<file path="src/rtl/fccc_lock_ce_gen_if.sv">
// rtl/fccc_lock_ce_gen_if.sv - lock supervisor / clock-enable generator signal bundle
interface fccc_lock_ce_gen_if #(
    parameter int NUM_CH = 4,
    parameter int DIV_W  = 8
);
    logic                    lock;
    logic [NUM_CH*DIV_W-1:0] div_cfg;
    logic [NUM_CH-1:0]       ch_en;
    logic                    clr_lost;
    logic [NUM_CH-1:0]       ce_out;
    logic                    lock_ok;
    logic                    lock_lost;
    logic                    rst_out_n;

    modport master (
        output lock, div_cfg, ch_en, clr_lost,
        input  ce_out, lock_ok, lock_lost, rst_out_n
    );

    modport slave (
        input  lock, div_cfg, ch_en, clr_lost,
        output ce_out, lock_ok, lock_lost, rst_out_n
    );
endinterface

</file>
<file path="src/rtl/fccc_lock_ce_gen.sv">
// rtl/fccc_lock_ce_gen.sv - CCC lock qualifier, downstream reset release and clock-enable generator
module fccc_lock_ce_gen #(
    parameter int NUM_CH             = 4,
    parameter int DIV_W              = 8,
    parameter int LOCK_SYNC_STAGES   = 2,
    parameter int LOCK_STABLE_CYCLES = 1024
) (
    input  logic                    clk,
    input  logic                    rst_n,
    fccc_lock_ce_gen_if.slave       bus
);

    localparam int CNT_W = (LOCK_STABLE_CYCLES > 1) ? $clog2(LOCK_STABLE_CYCLES) : 1;
    localparam logic [CNT_W-1:0] CNT_LAST = CNT_W'(LOCK_STABLE_CYCLES - 1);

    typedef enum logic [1:0] {
        WAIT_LOCK = 2'd0,
        STABLE    = 2'd1,
        RUN       = 2'd2
    } state_t;

    state_t                      state, state_next;
    logic   [CNT_W-1:0]          stable_cnt, stable_cnt_next;
    logic   [LOCK_SYNC_STAGES-1:0] lock_sync;
    logic                        lock_s;
    logic                        set_lost;
    logic                        lock_lost_q;
    logic                        rst_out_q;
    logic                        run_next;
    logic   [NUM_CH-1:0]         ce_vec;

    // Bring the asynchronous CCC lock flag into the fabric clock domain
    always_ff @(posedge clk or negedge rst_n) begin
        if (!rst_n) begin
            lock_sync <= '0;
        end else begin
            lock_sync <= {lock_sync[LOCK_SYNC_STAGES-2:0], bus.lock};
        end
    end

    assign lock_s = lock_sync[LOCK_SYNC_STAGES-1];

    // Qualification state and stability counter
    always_ff @(posedge clk or negedge rst_n) begin
        if (!rst_n) begin
            state      <= WAIT_LOCK;
            stable_cnt <= '0;
        end else begin
            state      <= state_next;
            stable_cnt <= stable_cnt_next;
        end
    end

    // Lock must stay high for the whole window; any drop restarts from zero
    always_comb begin
        state_next      = state;
        stable_cnt_next = stable_cnt;
        set_lost        = 1'b0;
        case (state)
            WAIT_LOCK: begin
                stable_cnt_next = '0;
                if (lock_s) begin
                    state_next = STABLE;
                end
            end
            STABLE: begin
                if (!lock_s) begin
                    state_next      = WAIT_LOCK;
                    stable_cnt_next = '0;
                end else if (stable_cnt == CNT_LAST) begin
                    state_next = RUN;
                end else begin
                    stable_cnt_next = stable_cnt + CNT_W'(1);
                end
            end
            RUN: begin
                stable_cnt_next = '0;
                if (!lock_s) begin
                    state_next = WAIT_LOCK;
                    set_lost   = 1'b1;
                end
            end
            default: begin
                state_next      = WAIT_LOCK;
                stable_cnt_next = '0;
            end
        endcase
    end

    // Sticky loss flag; a new loss beats a simultaneous clear
    always_ff @(posedge clk or negedge rst_n) begin
        if (!rst_n) begin
            lock_lost_q <= 1'b0;
        end else if (set_lost) begin
            lock_lost_q <= 1'b1;
        end else if (bus.clr_lost) begin
            lock_lost_q <= 1'b0;
        end
    end

    // Downstream reset follows LOCK_OK one cycle late in both directions
    always_ff @(posedge clk or negedge rst_n) begin
        if (!rst_n) begin
            rst_out_q <= 1'b0;
        end else begin
            rst_out_q <= (state == RUN);
        end
    end

    // Channels look at the next state so that entry to and exit from RUN act on
    // the same edge as LOCK_OK changes
    assign run_next = (state_next == RUN);

    for (genvar i = 0; i < NUM_CH; i++) begin : g_ch
        logic [DIV_W-1:0] div_i;
        logic [DIV_W-1:0] div_cnt;
        logic [DIV_W-1:0] shadow;
        logic             act;
        logic             act_q;
        logic             ce_q;

        assign div_i = bus.div_cfg[i*DIV_W +: DIV_W];
        assign act   = run_next & bus.ch_en[i];

        // Divider: load on activation, reload the divisor only at wrap
        always_ff @(posedge clk or negedge rst_n) begin
            if (!rst_n) begin
                div_cnt <= '0;
                shadow  <= '0;
                act_q   <= 1'b0;
                ce_q    <= 1'b0;
            end else if (!act) begin
                div_cnt <= '0;
                act_q   <= 1'b0;
                ce_q    <= 1'b0;
            end else if (!act_q) begin
                div_cnt <= '0;
                shadow  <= div_i;
                act_q   <= 1'b1;
                ce_q    <= 1'b0;
            end else if (div_cnt == shadow) begin
                div_cnt <= '0;
                shadow  <= div_i;
                ce_q    <= 1'b1;
            end else begin
                div_cnt <= div_cnt + DIV_W'(1);
                ce_q    <= 1'b0;
            end
        end

        assign ce_vec[i] = ce_q;
    end

    assign bus.ce_out    = ce_vec;
    assign bus.lock_ok   = (state == RUN);
    assign bus.lock_lost = lock_lost_q;
    assign bus.rst_out_n = rst_out_q;

endmodule

</file>
<file path="src/flat_wrapper.sv">
// flat-port wrapper written by rule: the top's interface ports become plain ports
module fccc_lock_ce_gen_flat 
#(
    parameter int NUM_CH             = 4,
    parameter int DIV_W              = 8,
    parameter int LOCK_SYNC_STAGES   = 2,
    parameter int LOCK_STABLE_CYCLES = 1024
)
  (clk, rst_n, bus_lock, bus_div_cfg, bus_ch_en, bus_clr_lost, bus_ce_out, bus_lock_ok, bus_lock_lost, bus_rst_out_n);
  fccc_lock_ce_gen_if #(.NUM_CH(NUM_CH), .DIV_W(DIV_W)) bus_i ();
  input  logic clk;
  input  logic rst_n;
  input wire logic [$bits(bus_i.lock)-1:0] bus_lock;
  input wire logic [$bits(bus_i.div_cfg)-1:0] bus_div_cfg;
  input wire logic [$bits(bus_i.ch_en)-1:0] bus_ch_en;
  input wire logic [$bits(bus_i.clr_lost)-1:0] bus_clr_lost;
  output wire logic [$bits(bus_i.ce_out)-1:0] bus_ce_out;
  output wire logic [$bits(bus_i.lock_ok)-1:0] bus_lock_ok;
  output wire logic [$bits(bus_i.lock_lost)-1:0] bus_lock_lost;
  output wire logic [$bits(bus_i.rst_out_n)-1:0] bus_rst_out_n;
  assign bus_i.lock = bus_lock;
  assign bus_i.div_cfg = bus_div_cfg;
  assign bus_i.ch_en = bus_ch_en;
  assign bus_i.clr_lost = bus_clr_lost;
  assign bus_ce_out = bus_i.ce_out;
  assign bus_lock_ok = bus_i.lock_ok;
  assign bus_lock_lost = bus_i.lock_lost;
  assign bus_rst_out_n = bus_i.rst_out_n;
  fccc_lock_ce_gen #(.NUM_CH(NUM_CH), .DIV_W(DIV_W), .LOCK_SYNC_STAGES(LOCK_SYNC_STAGES), .LOCK_STABLE_CYCLES(LOCK_STABLE_CYCLES)) u_core (.clk(clk), .rst_n(rst_n), .bus(bus_i));
endmodule
</file>
<file path="config.mk">
export PLATFORM = ihp-sg13g2
export DESIGN_NAME = fccc_lock_ce_gen_flat
export DESIGN_NICKNAME = d
export VERILOG_FILES = /design/src/rtl/fccc_lock_ce_gen_if.sv /design/src/rtl/fccc_lock_ce_gen.sv /design/src/flat_wrapper.sv
export SDC_FILE = /design/constraint.sdc
export NUM_CORES = 1
export LEC_CHECK = 0
export ABC_AREA = 1
export BUFFER_PORTS_ARGS = -buffer_cell sg13g2_buf_4
export CORE_MARGIN = 24
export CORE_UTILIZATION = 55
export DETAILED_ROUTE_END_ITERATION = 10
export MAX_ROUTING_LAYER = Metal4
export PLACE_DENSITY_LB_ADDON = 0.2
export SLEW_MARGIN = 20
export SYNTH_ARGS = -nofsm -noshare
export SYNTH_HDL_FRONTEND = slang
export SYNTH_SLANG_ARGS = --single-unit
</file>
<file path="constraint.sdc">
create_clock -name clk -period 2.9 [get_ports clk]
set_input_delay 0.29 -clock clk [delete_from_list [all_inputs] [get_ports clk]]
set_output_delay 0.29 -clock clk [all_outputs]
set_load 0.02 [all_outputs]
</file>
* Yosys cells after proc, flatten, opt, wreduce, memory -nomap -nowiden
Index checks and enable logic that the tools add are counted. Widths: inputs -> output; s select.
Storage, ports and cells: register bits after elaboration 88, input bits 40, output and inout port bits 7, logic and storage cells 97
Cells by class: $add $sub $neg 5, eq/ne operators 13, mux-type cells 48, bitwise operators 4, reduce and logical (&&, ||, !) cells 6
Operators by type and width (count):
- $mux 8 | 20
- $add 8x1->8 const B | 4
- $eq 8x8->1 | 4
- $mux 10 | 3
- $mux 1 | 20
- $add 10x1->10 const B | 1
- $eq 10x10->1 const B | 1
- $mux 2 | 4
- $ne 2x2->1 const B | 4
- $reduce_and 2->1 | 4
- $pmux 2 s3 | 1
- $and 1x1->1 | 4
- $eq 2x2->1 const B | 2
- $ne 3x3->1 const B | 1
- $eq 2x1->1 const B | 1
- $logic_not 2->1 | 1
- $reduce_bool 2->1 | 1

* Logic depth before layout (Yosys ltp)
Gate-level depths: netlist of the first run.
word-level depth 7, depth in mapped cells 11, gate-level depth less buffers 10

* Least setup slack after synthesis of the first run
Ideal clock, no wire load.
path kind register -> register, start register u_core.stable_cnt[0], end register u_core.g_ch[0].shadow[0], library setup time 119 ps, arrival 1053 ps, required time 2781 ps, path slack 1728 ps, cell stages (with the launch flop) 12, path buffers 2, clock period less this slack 1172 ps, cell sequence dfrbpq_1 -> nand2_2 -> nor2_2 -> nand2_2 -> nor2b_2 -> nand3_1 -> nand2_2 -> buf_8 -> nand3_1 -> buf_4 -> nand2_2 -> nand2_1
Between the ends: word-level cells in the longest chain between the ends 7
Ends and longest elaborated chain:
- start, declared | RTL line fccc_lock_ce_gen.sv:23 | logic [CNT_W-1:0] stable_cnt, stable_cnt_next;
- start signal, assigned | RTL line fccc_lock_ce_gen.sv:50 | stable_cnt <= stable_cnt_next;
- $eq 10x10->1 | RTL line fccc_lock_ce_gen.sv:70 | end else if (stable_cnt == CNT_LAST) begin
- $mux 2 | RTL line fccc_lock_ce_gen.sv:70
- $mux 2 | RTL line fccc_lock_ce_gen.sv:67 | if (!lock_s) begin
- $pmux 2 s3 | RTL line fccc_lock_ce_gen.sv:59 | case (state)
- $eq 2x2->1 | RTL line fccc_lock_ce_gen.sv:112 | assign run_next = (state_next == RUN);
- $and 1x1->1 | RTL line fccc_lock_ce_gen.sv:123 | assign act = run_next & bus.ch_en[i];
- $reduce_and 2->1 (no source line)
- end signal, assigned | RTL line fccc_lock_ce_gen.sv:138 | shadow <= div_i;
- end signal, assigned | RTL line fccc_lock_ce_gen.sv:143 | shadow <= div_i;
- end, declared | RTL line fccc_lock_ce_gen.sv:117 | logic [DIV_W-1:0] shadow;
No other way between the ends. A chain may end at the register's enable or synchronous reset.

* Final worst setup path of the first run
start register u_core.stable_cnt[2], end register u_core.g_ch[1].shadow[1]
Between the ends: word-level cells in the longest chain between the ends 7
Ends and longest elaborated chain (RTL line):
- $eq 10x10->1 | fccc_lock_ce_gen.sv:70
- $mux 2 | fccc_lock_ce_gen.sv:70
- $mux 2 | fccc_lock_ce_gen.sv:67
- $pmux 2 s3 | fccc_lock_ce_gen.sv:59
- $eq 2x2->1 | fccc_lock_ce_gen.sv:112
- $and 1x1->1 | fccc_lock_ce_gen.sv:123
- $reduce_and 2->1 (no source line)
- end signal, assigned | fccc_lock_ce_gen.sv:138
- end signal, assigned | fccc_lock_ce_gen.sv:143
- end, declared | fccc_lock_ce_gen.sv:117
No other way between the ends.

==> insert_results.sql, run 1 <==
INSERT INTO impl_metrics (metric_group, metric, value, unit) VALUES
('synth', 'syn_inst', '423', ''),
('power', 'irDropWorstVdd', '3.02', 'mV'),
('clocking', 'clkTransAtPathRegs', '30', 'ps'),
('worst_setup_path', 'path_max_fanout', '8', ''),
('synth', 'netlist-cell-type-count', '22', ''),
('worst_setup_path', 'r2r_slack', '1120', 'ps'),
('global_routing', 'grt_antenna_before_repair', '0', ''),
('synth', 'average_instance_area_after_synthesis', '18.1', 'sq um'),
('placement', 'dp.final_hpwl', '8840', 'microns'),
('clocking', 'clk_latency', '330', 'ps'),
('detailed_routing', 'dr.pass1.iters', '4', ''),
('clocking', 'cts-buffers-inserted', '17', ''),
('placement', 'gpl.final_weighted_congestion', '0.606', ''),
('timing', 'final.min_clock_period', '1780', 'ps'),
('final_layout', 'num_antenna_cells', '0', ''),
('global_routing', 'grt_pass1_wl', '18500', 'microns'),
('clocking', 'tritoncts', 'built', ''),
('die', 'floorplan.initialDensity', '0.574', ''),
('die', 'floorplan.rows', '30', ''),
('detailed_routing', 'vias', '2822', ''),
('timing', 'slew_violations', '0', ''),
('die', 'die_height', '166', 'microns'),
('detailed_routing', 'vias_per_cell', '5.59', ''),
('worst_setup_path', 'critPathArrivalTime', '2000', 'ps'),
('die', 'tapCellCount', '0', ''),
('detailed_routing', 'average_wire_per_standard_cell', '22.1', 'microns'),
('timing', 'rsz0062_at_grt', 'no', ''),
('outcome', 'violations', 'max-fanout violations', ''),
('timing', 'setup-violations-final', '0', ''),
('die', 'floorplan.die_area', '27500', 'sq um'),
('placement', 'port_buffer_count', '46', ''),
('timing', 'post-route-period-util', '0.615', ''),
('global_routing', 'pin_count_of_the_biggest_net_entering_global_routing', '17', ''),
('synth', 'synth.area.mux_share', '0', ''),
('synth', 'synth.yosys.seq_area_share', '0.563', ''),
('final_layout', 'seq_area', '4310', 'sq um'),
('worst_setup_path', 'timing.critical_path.to_type', 'flip-flop', ''),
('clocking', 'hold_buffers', '0', ''),
('final_layout', 'post_route_utilization', '0.653', ''),
('synth', 'synth-seq-cells', '88', ''),
('outcome', 'status', 'complete, but fails checks', ''),
('power', 'static_leakage', '338', 'nW'),
('worst_setup_path', 'critical_path.reg2reg.startpoint', 'u_core.stable_cnt[2]$_DFFE_PN0P_', ''),
('final_layout', 'layout_cell_area_excl_fill', '8710', 'sq um'),
('power', 'power_density', '278', 'nW/um^2'),
('global_routing', 'first_global_vias', '3028', ''),
('timing', 'clock_skew', '5.01', 'ps'),
('placement', 'detailed_place.area', '8280', 'sq um'),
('final_layout', 'multi_input_area', '3010', 'sq um'),
('detailed_routing', 'drt_iter0_markers', '123', ''),
('timing', 'drv_fanout', '1', ''),
('synth', 'synth_nets', '463', ''),
('timing', 'fin_setup_tns', '0', 'ps'),
('final_layout', 'design.final.nets', '539', ''),
('worst_setup_path', 'startpoint', 'u_core.stable_cnt[2]$_DFFE_PN0P_', ''),
('min_path', 'worst_hold_startpoint', 'bus_lock', ''),
('clocking', 'htree_num_levels', '4', ''),
('timing', 'max_freq', '560', 'MHz'),
('timing', 'report.final.hold_viol_count', '0', ''),
('clocking', 'postCtsSetupBuffers', '0', ''),
('clocking', 'clock-sinks', '88', ''),
('final_layout', 'post_route_cells_drive_above_1_share', '0.220', ''),
('final_layout', 'signed_area_change_from_the_synthesized_netlist_to_the_final_layout', '13.8', '%'),
('clocking', 'post_cts_resized', '0', ''),
('synth', 'largest_family_of_logic_cells_by_synthesized_area', 'simple AND/OR/NAND/NOR gates', ''),
('synth', 'synthXorXnorAreaFrac', '0.114', ''),
('synth', 'synth_simple_gate_area_share', '0.258', ''),
('die', 'placeableCoreArea', '13300', 'sq um'),
('synth', 'post_synthesis_compound_gate_area_fraction', '0.0213', ''),
('worst_setup_path', 'timing_worst_setup_path_type', 'reg -> reg', ''),
('detailed_routing', 'drcViolationCount', '0', '');
[stage by stage]
step	worst slack [ps]	hold WS, ps
3_5_place_dp	1130	186
2_1_floorplan	1730	184
4_1_cts	1130	35.6
3_3_place_gp	1280	184
6_report	1120	44.9
5_1_grt	946	7.93
[sequential cells by signal, summed over array words and instances, names as in the netlist]
name,flops
u_core.bus.lock_lost,1
u_core.bus.rst_out_n,1
u_core.g_ch.act_q,4
u_core.g_ch.ce_q,4
u_core.g_ch.div_cnt,32
u_core.g_ch.shadow,32
u_core.lock_sync,2
u_core.stable_cnt,10
u_core.state,2
[path summary, 6_finish.rpt]
path | to | depth (start not counted)
setup reg to reg | u_core.g_ch[1].shadow[1]$_DFFE_PN0P_ | 10
min in group asynchronous | u_core.g_ch[2].act_q$_DFF_PN0_ | 1
max in group asynchronous | u_core.g_ch[0].div_cnt[2]$_DFF_PN0_ | 4
hold reg to reg | u_core.lock_sync[1]$_DFF_PN0_ | 0
setup / recovery | u_core.g_ch[1].shadow[1]$_DFFE_PN0P_ | 10
hold / removal | u_core.lock_sync[0]$_DFF_PN0_ | 1
[layout make-up]
type,instances,share of cell area
Sequential cell,88,0.495
Multi-Input combinational cell,302,0.345
Timing Repair Buffer,73,0.0991
Clock buffer,17,0.0450
Inverter,17,0.0108
Clock inverter,8,0.00500
[metal layers]
metal	up-vias	track usage	routed length, microns
Metal3	34	0.0915	4840
Metal4	0	0	161
Metal1	1589	-	-
Metal5	-	-	0
Metal2	1199	0.143	6190
[layout by cell type (no fill, tap or decap), types with 5 or more instances in the layout]
master           Yosys  final
sg13g2_a21oi_1       7      7
sg13g2_buf_1         4     27
sg13g2_buf_4         8     47
sg13g2_buf_8         4     16
sg13g2_dfrbpq_1     88     88
sg13g2_inv_1        16     24
sg13g2_nand2_1      74     74
sg13g2_nand2_2      40     40
sg13g2_nand3_1       5      5
sg13g2_nand4_1      32     32
sg13g2_nor2_1       46     46
sg13g2_nor2b_1      10     10
sg13g2_nor3_1        5      5
sg13g2_o21ai_1      11     11
sg13g2_xnor2_1      48     48
sg13g2_xor2_1       12     12
[report_power, final]
| group | internal (mW) | switching (mW) |
|---|---|---|
| clock network | 0.424 | 0.298 |
| logic | 0.0292 | 0.0275 |
| registers | 1.64 | 0.00143 |
[worst max-delay path, stage by stage, from the launching register on]
cell,delay [ps]
sg13g2_dfrbpq_1,230
sg13g2_nand2_2,70
sg13g2_nor2_2,110
sg13g2_nand2_2,80
sg13g2_nor2b_2,80
sg13g2_nand3_1,180
sg13g2_nand2_2,110
sg13g2_buf_1,190
sg13g2_nand3_1,470
sg13g2_nand2_2,90
sg13g2_nand2_1,60
[synth_stat cells]
cell             instances  area share
sg13g2_nand4_1          32       0.046
sg13g2_nor3_1            5      0.0059
sg13g2_xnor2_1          48       0.091
sg13g2_a21oi_1           7      0.0083
sg13g2_xor2_1           12       0.023
sg13g2_nand2b_1          1      0.0012
sg13g2_nor2b_2           1      0.0017
sg13g2_dfrbpq_1         88        0.56
sg13g2_nor2_2            2      0.0028
sg13g2_nor2b_1          10       0.012
sg13g2_and2_1            4      0.0047
sg13g2_nand3_1           5      0.0059
sg13g2_nor2_1           46       0.044
sg13g2_buf_8             4       0.012
sg13g2_buf_4             8       0.015
sg13g2_inv_1            16       0.011
sg13g2_nand2_1          74       0.070
sg13g2_buf_1             4      0.0038
sg13g2_o21ai_1          11       0.013
sg13g2_inv_2             1     0.00095
sg13g2_nand2_2          40       0.057
sg13g2_nand2b_2          4      0.0076
[cells by family after synthesis]
| family | after synthesis |
|---|---|
| and+or+nand+nor | 224 |
| DFF | 88 |
| xor gates and xnor gates | 60 |
| buffers and inverters | 33 |
| AOI/OAI and AO/OA | 18 |
Note: power is estimated with default switching activity, not from simulation.
==> run 2, diff against run 1 <==
Settings changed: CORE_UTILIZATION 55 to 52.
Clock period 2.9 ns to 1.6 ns, I/O delays scaled along.
==> run 2 against run 1 <==
The flow still finishes with violations (max-fanout violations). Cell area up 7.9%. Clock power is 83% higher. First-iteration DRC count grew 20%. Critical path depth grew 1. Power is 84% higher. Clock skew shrank 0.82 ps. Sequential cell count stayed put. Hold slack got worse by 32 ps. Routed wire length increased by 7.3%. Via count up 8.4%. Global-route usage up 0.31 points.
==> insert_results.sql, run 2 (synthesis results as in run 1) <==
INSERT INTO impl_metrics (metric_group, metric, value, unit) VALUES
('power', 'power_density', '474', 'nW/um^2'),
('worst_setup_path', 'path_max_fanout', '8', ''),
('worst_setup_path', 'cpPeakStageDelay', '210', 'ps'),
('global_routing', 'grt_pass1_wl', '19600', 'microns'),
('global_routing', 'first_global_vias', '3186', ''),
('global_routing', 'globalRoutemetal4Util', '0', ''),
('final_layout', 'multi_input_area', '3010', 'sq um'),
('detailed_routing', 'drcViolationCount', '0', ''),
('worst_setup_path', 'path_delay_family', 'simple AND/OR/NAND/NOR gates', ''),
('final_layout', 'final_cell_count_no_fill', '549', ''),
('power', 'irDropWorstVdd', '5.37', 'mV'),
('global_routing', 'grt.metal2_usage', '0.157', ''),
('detailed_routing', 'drt.antenna.violating_nets', '0', ''),
('timing', 'slew_violations', '0', ''),
('clocking', 'clk_latency', '340', 'ps'),
('die', 'floorplan.initialDensity', '0.540', ''),
('outcome', 'status', 'complete, but fails checks', ''),
('worst_setup_path', 'path_common_cell', 'sg13g2_nand2_2', ''),
('worst_setup_path', 'timing.critical_path.to_type', 'flip-flop', ''),
('worst_setup_path', 'timing_worst_setup_path_type', 'reg -> reg', ''),
('final_layout', 'most-common-layout-cells', 'sg13g2_dfrbpq_1 (88), sg13g2_nand2_1 (74), sg13g2_xnor2_1 (48), sg13g2_buf_4 (48), sg13g2_nor2_1 (46)', ''),
('detailed_routing', 'wirelength_routed', '12000', 'microns'),
('placement', 'gpl.final_weighted_congestion', '0.615', ''),
('final_layout', 'post_route_cells_drive_above_1_share', '0.217', ''),
('timing', 'final.min_clock_period', '1470', 'ps'),
('timing', 'post-route-period-util', '0.920', ''),
('placement', 'dp.final_hpwl', '8870', 'microns'),
('detailed_routing', 'average_wire_per_standard_cell', '21.9', 'microns'),
('die', 'floorplan.die_area', '28700', 'sq um'),
('final_layout', 'post_route_utilization', '0.663', ''),
('die', 'io-pin-count', '47', ''),
('timing', 'timing.max_slew.rel_slack', '0.902', ''),
('final_layout', 'signed_area_change_from_the_synthesized_netlist_to_the_final_layout', '22.9', '%'),
('worst_setup_path', 'start_kind', 'flip-flop', ''),
('final_layout', 'seq_area', '4310', 'sq um'),
('timing', 'tightest_slew', '245', 'ps'),
('final_layout', 'top_flop_regs', 'u_core.g_ch.div_cnt: 32 flops, u_core.g_ch.shadow: 32 flops, u_core.stable_cnt: 10 flops', ''),
('worst_setup_path', 'timing.critical_path.required', '1820', 'ps'),
('final_layout', 'layout.cells.most_common', 'sg13g2_dfrbpq_1', ''),
('global_routing', 'grt.metal3_usage', '0.0886', ''),
('outcome', 'violations', 'max-fanout violations', ''),
('clocking', 'cts-buffers-inserted', '17', ''),
('worst_setup_path', 'timing.critical_path.buf_inv', '2', ''),
('worst_setup_path', 'critPathArrivalTime', '1690', 'ps'),
('worst_setup_path', 'crit_chain', 'nand2_2, nor2_2, nand2_2, nor2b_2, nand3_1, nand2_2, buf_8, nand3_1, buf_4, nand2_2, nand2_1', ''),
('global_routing', 'grt_antenna_before_repair', '0', ''),
('detailed_routing', 'vias_per_cell', '5.57', ''),
('timing', 'clock_skew', '4.19', 'ps'),
('timing', 'max_freq', '679', 'MHz'),
('clocking', 'tritoncts', 'built', ''),
('clocking', 'clk_root_buffer_cell', 'sg13g2_buf_4', ''),
('timing', 'drv_fanout', '1', ''),
('global_routing', 'grt_usage', '0.0826', ''),
('placement', 'placed_cells_incl_taps', '485', ''),
('clocking', 'clkTransAtPathRegs', '40', 'ps'),
('min_path', 'hold_path_class', 'in -> reg', ''),
('die', 'placeableCoreArea', '14200', 'sq um'),
('worst_setup_path', 'worst_path_max_delay_cell', 'sg13g2_dfrbpq_1', ''),
('final_layout', 'design.final.nets', '583', ''),
('timing', 'report.final.hold_viol_count', '0', ''),
('die', 'die_x', '169', 'microns'),
('global_routing', 'grt_overflow_total', '0', ''),
('die', 'floorplan.rows', '31', ''),
('clocking', 'htree_num_levels', '4', ''),
('placement', 'port_buffer_count', '46', ''),
('final_layout', 'num-fill-cells', '687', ''),
('clocking', 'cts_buffer_depth', '2', ''),
('die', 'tapCellCount', '0', ''),
('final_layout', 'num_antenna_cells', '0', ''),
('clocking', 'clock-sinks', '88', ''),
('timing', 'setup-violations-final', '0', ''),
('power', 'static_leakage', '358', 'nW'),
('global_routing', 'global_route.peak_usage_layer', 'Metal2', ''),
('global_routing', 'pin_count_of_the_biggest_net_entering_global_routing', '17', ''),
('detailed_routing', 'vias', '3060', ''),
('die', 'die_height', '169', 'microns'),
('detailed_routing', 'drt_iter0_markers', '147', ''),
('detailed_routing', 'dr.pass1.iters', '4', ''),
('run', 'max_cap_viol_count', '0', '');
## run 2: tightest hold or removal path, delay by kind of cell
family	cells	cell delay (ps)
buffers and inverters	1	60
AND/OR/NAND/NOR	2	90
## run 2: metal layers
metal,part of all wire,routed length [microns],vias to the layer above
Metal3,0.41,4930,36
Metal1,-,-,1678
Metal5,0,0,-
Metal4,0.0092,110,0
Metal2,0.58,6960,1346
## run 2: final timing paths
check                                            startpoint                                   end  slack (ps)  cells past startpoint
setup / recovery           u_core.stable_cnt[0]$_DFFE_PN0P_  u_core.g_ch[1].shadow[6]$_DFFE_PN0P_         130                     11
hold / removal                              bus_div_cfg[30]  u_core.g_ch[3].shadow[6]$_DFFE_PN0P_          10                      3
setup reg to reg           u_core.stable_cnt[0]$_DFFE_PN0P_  u_core.g_ch[1].shadow[6]$_DFFE_PN0P_         130                     11
hold reg to reg               u_core.lock_sync[0]$_DFF_PN0_         u_core.lock_sync[1]$_DFF_PN0_         200                      0
max in group asynchronous                             rst_n   u_core.g_ch[3].div_cnt[7]$_DFF_PN0_         730                      4
min in group asynchronous                             rst_n  u_core.g_ch[2].shadow[4]$_DFFE_PN0P_         400                      2
## run 2: layout make-up
cell class,instances,area share
Clock buffer,17,0.0417
Clock inverter,8,0.00463
Inverter,17,0.0100
Multi-Input combinational cell,302,0.320
Sequential cell,88,0.458
Timing Repair Buffer,117,0.165
## run 2: stage by stage
| step | power (mW) | setup slack, ps | TNS (ps) | instance area (sq um) | hold WS (ps) |
|---|---|---|---|---|---|
| after floorplan | 3.03 | 428 | 0 | 7650 | 184 |
| after global placement | 3.11 | 207 | 0 | 8380 | 186 |
| after detailed placement | 3.11 | 115 | 0 | 8380 | 184 |
| after CTS | 4.48 | 91.9 | 0 | 9330 | 2.09 |
| after global routing | 4.57 | -2.84 | -2.84 | 9400 | 0.525 |
| final | 4.46 | 127 | 0 | 9400 | 13.4 |
## run 2: timing repair
item | 4_1_cts | 5_1_grt
setup buffers | 0 | 5
endpoints found under the setup margin | 0 | 24
endpoints found under the hold margin | 31 | 3
hold buffers | 32 | 2
resized for setup | 0 | 1
## run 2: report_power, final
part / switching, mW / internal, mW
sequential: 0.00249 / 2.97
combinational: 0.0599 / 0.0981
clock: 0.553 / 0.769
==> run 3, diff against run 2 <==
Settings changed: GPL_TIMING_DRIVEN set to 0.
==> run 3 against run 2 <==
The run still ends with max-fanout violations unresolved. Routed wire length increased by 6.7%. Sequential cell count is the same. Via count is 2.3% higher. Cell area rose by 1.0%. Clock power about the same. Combinational power barely moved. Global-route usage is 0.62 points higher. Count of clock-buffer cells in the layout stayed put. Power shrank 0.40%. Sequential share of layout area is 0.46 points lower. Largest cell class unchanged.
==> insert_results.sql, run 3 (synthesis results as in run 1) <==
INSERT INTO impl_metrics (metric_group, metric, value, unit) VALUES
('outcome', 'status', 'complete, but fails checks', ''),
('outcome', 'violations', 'max-fanout violations', ''),
('clocking', 'htree_num_levels', '4', ''),
('min_path', 'hold_path_class', 'in -> reg', ''),
('final_layout', 'num_antenna_cells', '0', ''),
('timing', 'clock_skew', '6.20', 'ps'),
('global_routing', 'globalRoutemetal4Util', '0.00126', ''),
('detailed_routing', 'vias', '3130', ''),
('final_layout', 'multi_input_area', '3010', 'sq um'),
('die', 'die_height', '169', 'microns'),
('worst_setup_path', 'timing.critical_path.to_type', 'flip-flop', ''),
('global_routing', 'global_route.peak_usage_layer', 'Metal2', ''),
('run', 'max_cap_viol_count', '0', ''),
('global_routing', 'pin_count_of_the_biggest_net_entering_global_routing', '17', ''),
('timing', 'max_freq', '674', 'MHz'),
('global_routing', 'grt_pass1_wl', '20800', 'microns'),
('final_layout', 'most-common-layout-cells', 'sg13g2_dfrbpq_1 (88), sg13g2_nand2_1 (74), sg13g2_buf_4 (55), sg13g2_xnor2_1 (48), sg13g2_nor2_1 (46)', ''),
('die', 'floorplan.initialDensity', '0.540', ''),
('power', 'power_density', '467', 'nW/um^2'),
('worst_setup_path', 'path_max_fanout', '8', ''),
('timing', 'worst_slack', '115', 'ps'),
('final_layout', 'signed_area_change_from_the_synthesized_netlist_to_the_final_layout', '24.1', '%'),
('clocking', 'clk_latency', '330', 'ps'),
('clocking', 'clk_root_buffer_cell', 'sg13g2_buf_4', ''),
('timing', 'report.final.hold_viol_count', '0', ''),
('final_layout', 'post_route_cells_drive_above_1_share', '0.223', ''),
('worst_setup_path', 'worst_path_max_delay_cell', 'sg13g2_dfrbpq_1', ''),
('detailed_routing', 'drt_iter0_markers', '163', ''),
('detailed_routing', 'dr.pass1.iters', '4', ''),
('final_layout', 'design.final.nets', '590', ''),
('detailed_routing', 'wirelength_routed', '12800', 'microns'),
('worst_setup_path', 'timing_worst_setup_path_type', 'reg -> reg', ''),
('global_routing', 'first_global_vias', '3321', ''),
('detailed_routing', 'drt.antenna.violating_nets', '0', ''),
('clocking', 'clkTransAtPathRegs', '30', 'ps'),
('worst_setup_path', 'timing.critical_path.required', '1810', 'ps'),
('timing', 'drv_fanout', '1', ''),
('worst_setup_path', 'cpPeakStageDelay', '210', 'ps'),
('power', 'report.power.total', '4.44', 'mW'),
('global_routing', 'grt.metal3_usage', '0.0946', ''),
('clocking', 'clock-sinks', '88', ''),
('power', 'irDropWorstVdd', '5.06', 'mV'),
('timing', 'post-route-period-util', '0.928', ''),
('clocking', 'tritoncts', 'built', ''),
('final_layout', 'top_flop_regs', 'u_core.g_ch.div_cnt: 32 flops, u_core.g_ch.shadow: 32 flops, u_core.stable_cnt: 10 flops', ''),
('timing', 'timing.max_slew.rel_slack', '0.906', ''),
('final_layout', 'layout.cells.most_common', 'sg13g2_dfrbpq_1', ''),
('final_layout', 'num-fill-cells', '689', ''),
('global_routing', 'grt_usage', '0.0888', ''),
('worst_setup_path', 'critPathArrivalTime', '1700', 'ps'),
('global_routing', 'grt.metal2_usage', '0.169', ''),
('placement', 'pre_cts_slack', '-444', 'ps'),
('detailed_routing', 'drcViolationCount', '0', ''),
('global_routing', 'grt_antenna_before_repair', '0', ''),
('worst_setup_path', 'path_common_cell', 'sg13g2_nand2_2', ''),
('timing', 'timing.hold.ws', '18.5', 'ps'),
('global_routing', 'grt_overflow_total', '0', ''),
('clocking', 'cts_buffer_depth', '2', ''),
('die', 'die_x', '169', 'microns'),
('die', 'io-pin-count', '47', ''),
('die', 'tapCellCount', '0', ''),
('timing', 'slew_violations', '0', ''),
('die', 'floorplan.die_area', '28700', 'sq um'),
('die', 'floorplan.rows', '31', ''),
('clocking', 'cts-buffers-inserted', '17', ''),
('die', 'placeableCoreArea', '14200', 'sq um'),
('worst_setup_path', 'start_kind', 'flip-flop', ''),
('detailed_routing', 'average_wire_per_standard_cell', '23.0', 'microns'),
('timing', 'tightest_slew', '235', 'ps'),
('placement', 'gpl.final_weighted_congestion', '0.600', ''),
('timing', 'setup-violations-final', '0', ''),
('final_layout', 'seq_area', '4310', 'sq um'),
('placement', 'port_buffer_count', '42', ''),
('placement', 'dp.final_hpwl', '9670', 'microns'),
('worst_setup_path', 'crit_chain', 'nand2_2, nor2_2, nand2_2, nor2b_2, nand3_1, nand2_2, buf_8, buf_4, buf_8, buf_4, nand4_1, nand2_1', ''),
('power', 'static_leakage', '351', 'nW'),
('timing', 'final.min_clock_period', '1480', 'ps'),
('detailed_routing', 'vias_per_cell', '5.63', '');
run 3: metal layers:
layer   routed length, microns  vias to the layer above
Metal2                    7260                     1403
Metal5                       0                        -
Metal1                       -                     1689
Metal3                    5300                       38
Metal4                     237                        0
run 3: final timing paths:
check,slack [ps],endpoint,start,cells past startpoint
max,120,u_core.g_ch[0].shadow[5]$_DFFE_PN0P_,u_core.stable_cnt[0]$_DFFE_PN0P_,12
min,20,u_core.g_ch[0].shadow[3]$_DFFE_PN0P_,bus_div_cfg[3],3
max reg2reg,120,u_core.g_ch[0].shadow[5]$_DFFE_PN0P_,u_core.stable_cnt[0]$_DFFE_PN0P_,12
min reg2reg,200,u_core.lock_sync[1]$_DFF_PN0_,u_core.lock_sync[0]$_DFF_PN0_,0
max in group asynchronous,930,u_core.g_ch[3].div_cnt[2]$_DFF_PN0_,rst_n,4
min in group asynchronous,350,u_core.g_ch[1].ce_q$_DFF_PN0_,rst_n,3
run 3: critical path, delay by kind of cell (launching register included):
family                 cells  cell delay (ps)
flip-flops                 1              210
buffers and inverters      4              430
AND/OR/NAND/NOR            8              730
run 3: power by group:
group          switching [mW]  internal, mW
clock network           0.536         0.768
logic                  0.0620        0.0964
registers             0.00244          2.97
run 3: timing repair:
action / CTS / global route
endpoints found under the setup margin: 33 / 35
pin swaps: 2 / 4
resized for setup: 5 / 4
cloned: 0 / 0
setup buffers: 2 / 3
endpoints found under the hold margin: 21 / 11
hold buffers: 21 / 11
run 3: cell type report:
class	instances	area share
Sequential cell	88	0.454
Clock inverter	8	0.00458
Clock buffer	17	0.0413
Buffer	16	0.0252
Multi-Input combinational cell	302	0.317
Inverter	17	0.00993
Timing Repair Buffer	108	0.148
run 3: stage by stage:
| stage | TNS, ps | utilization | cells | area, sq um |
|---|---|---|---|---|
| floorplan | 0 | - | 423 | 7650 |
| global placement | 0 | 0.583 | 465 | 8260 |
| detailed placement | -11760 | 0.598 | 494 | 8470 |
| CTS | 0 | 0.655 | 542 | 9280 |
| global route | -2.79 | 0.670 | 556 | 9500 |
| finish | 0 | 0.670 | 556 | 9500 |
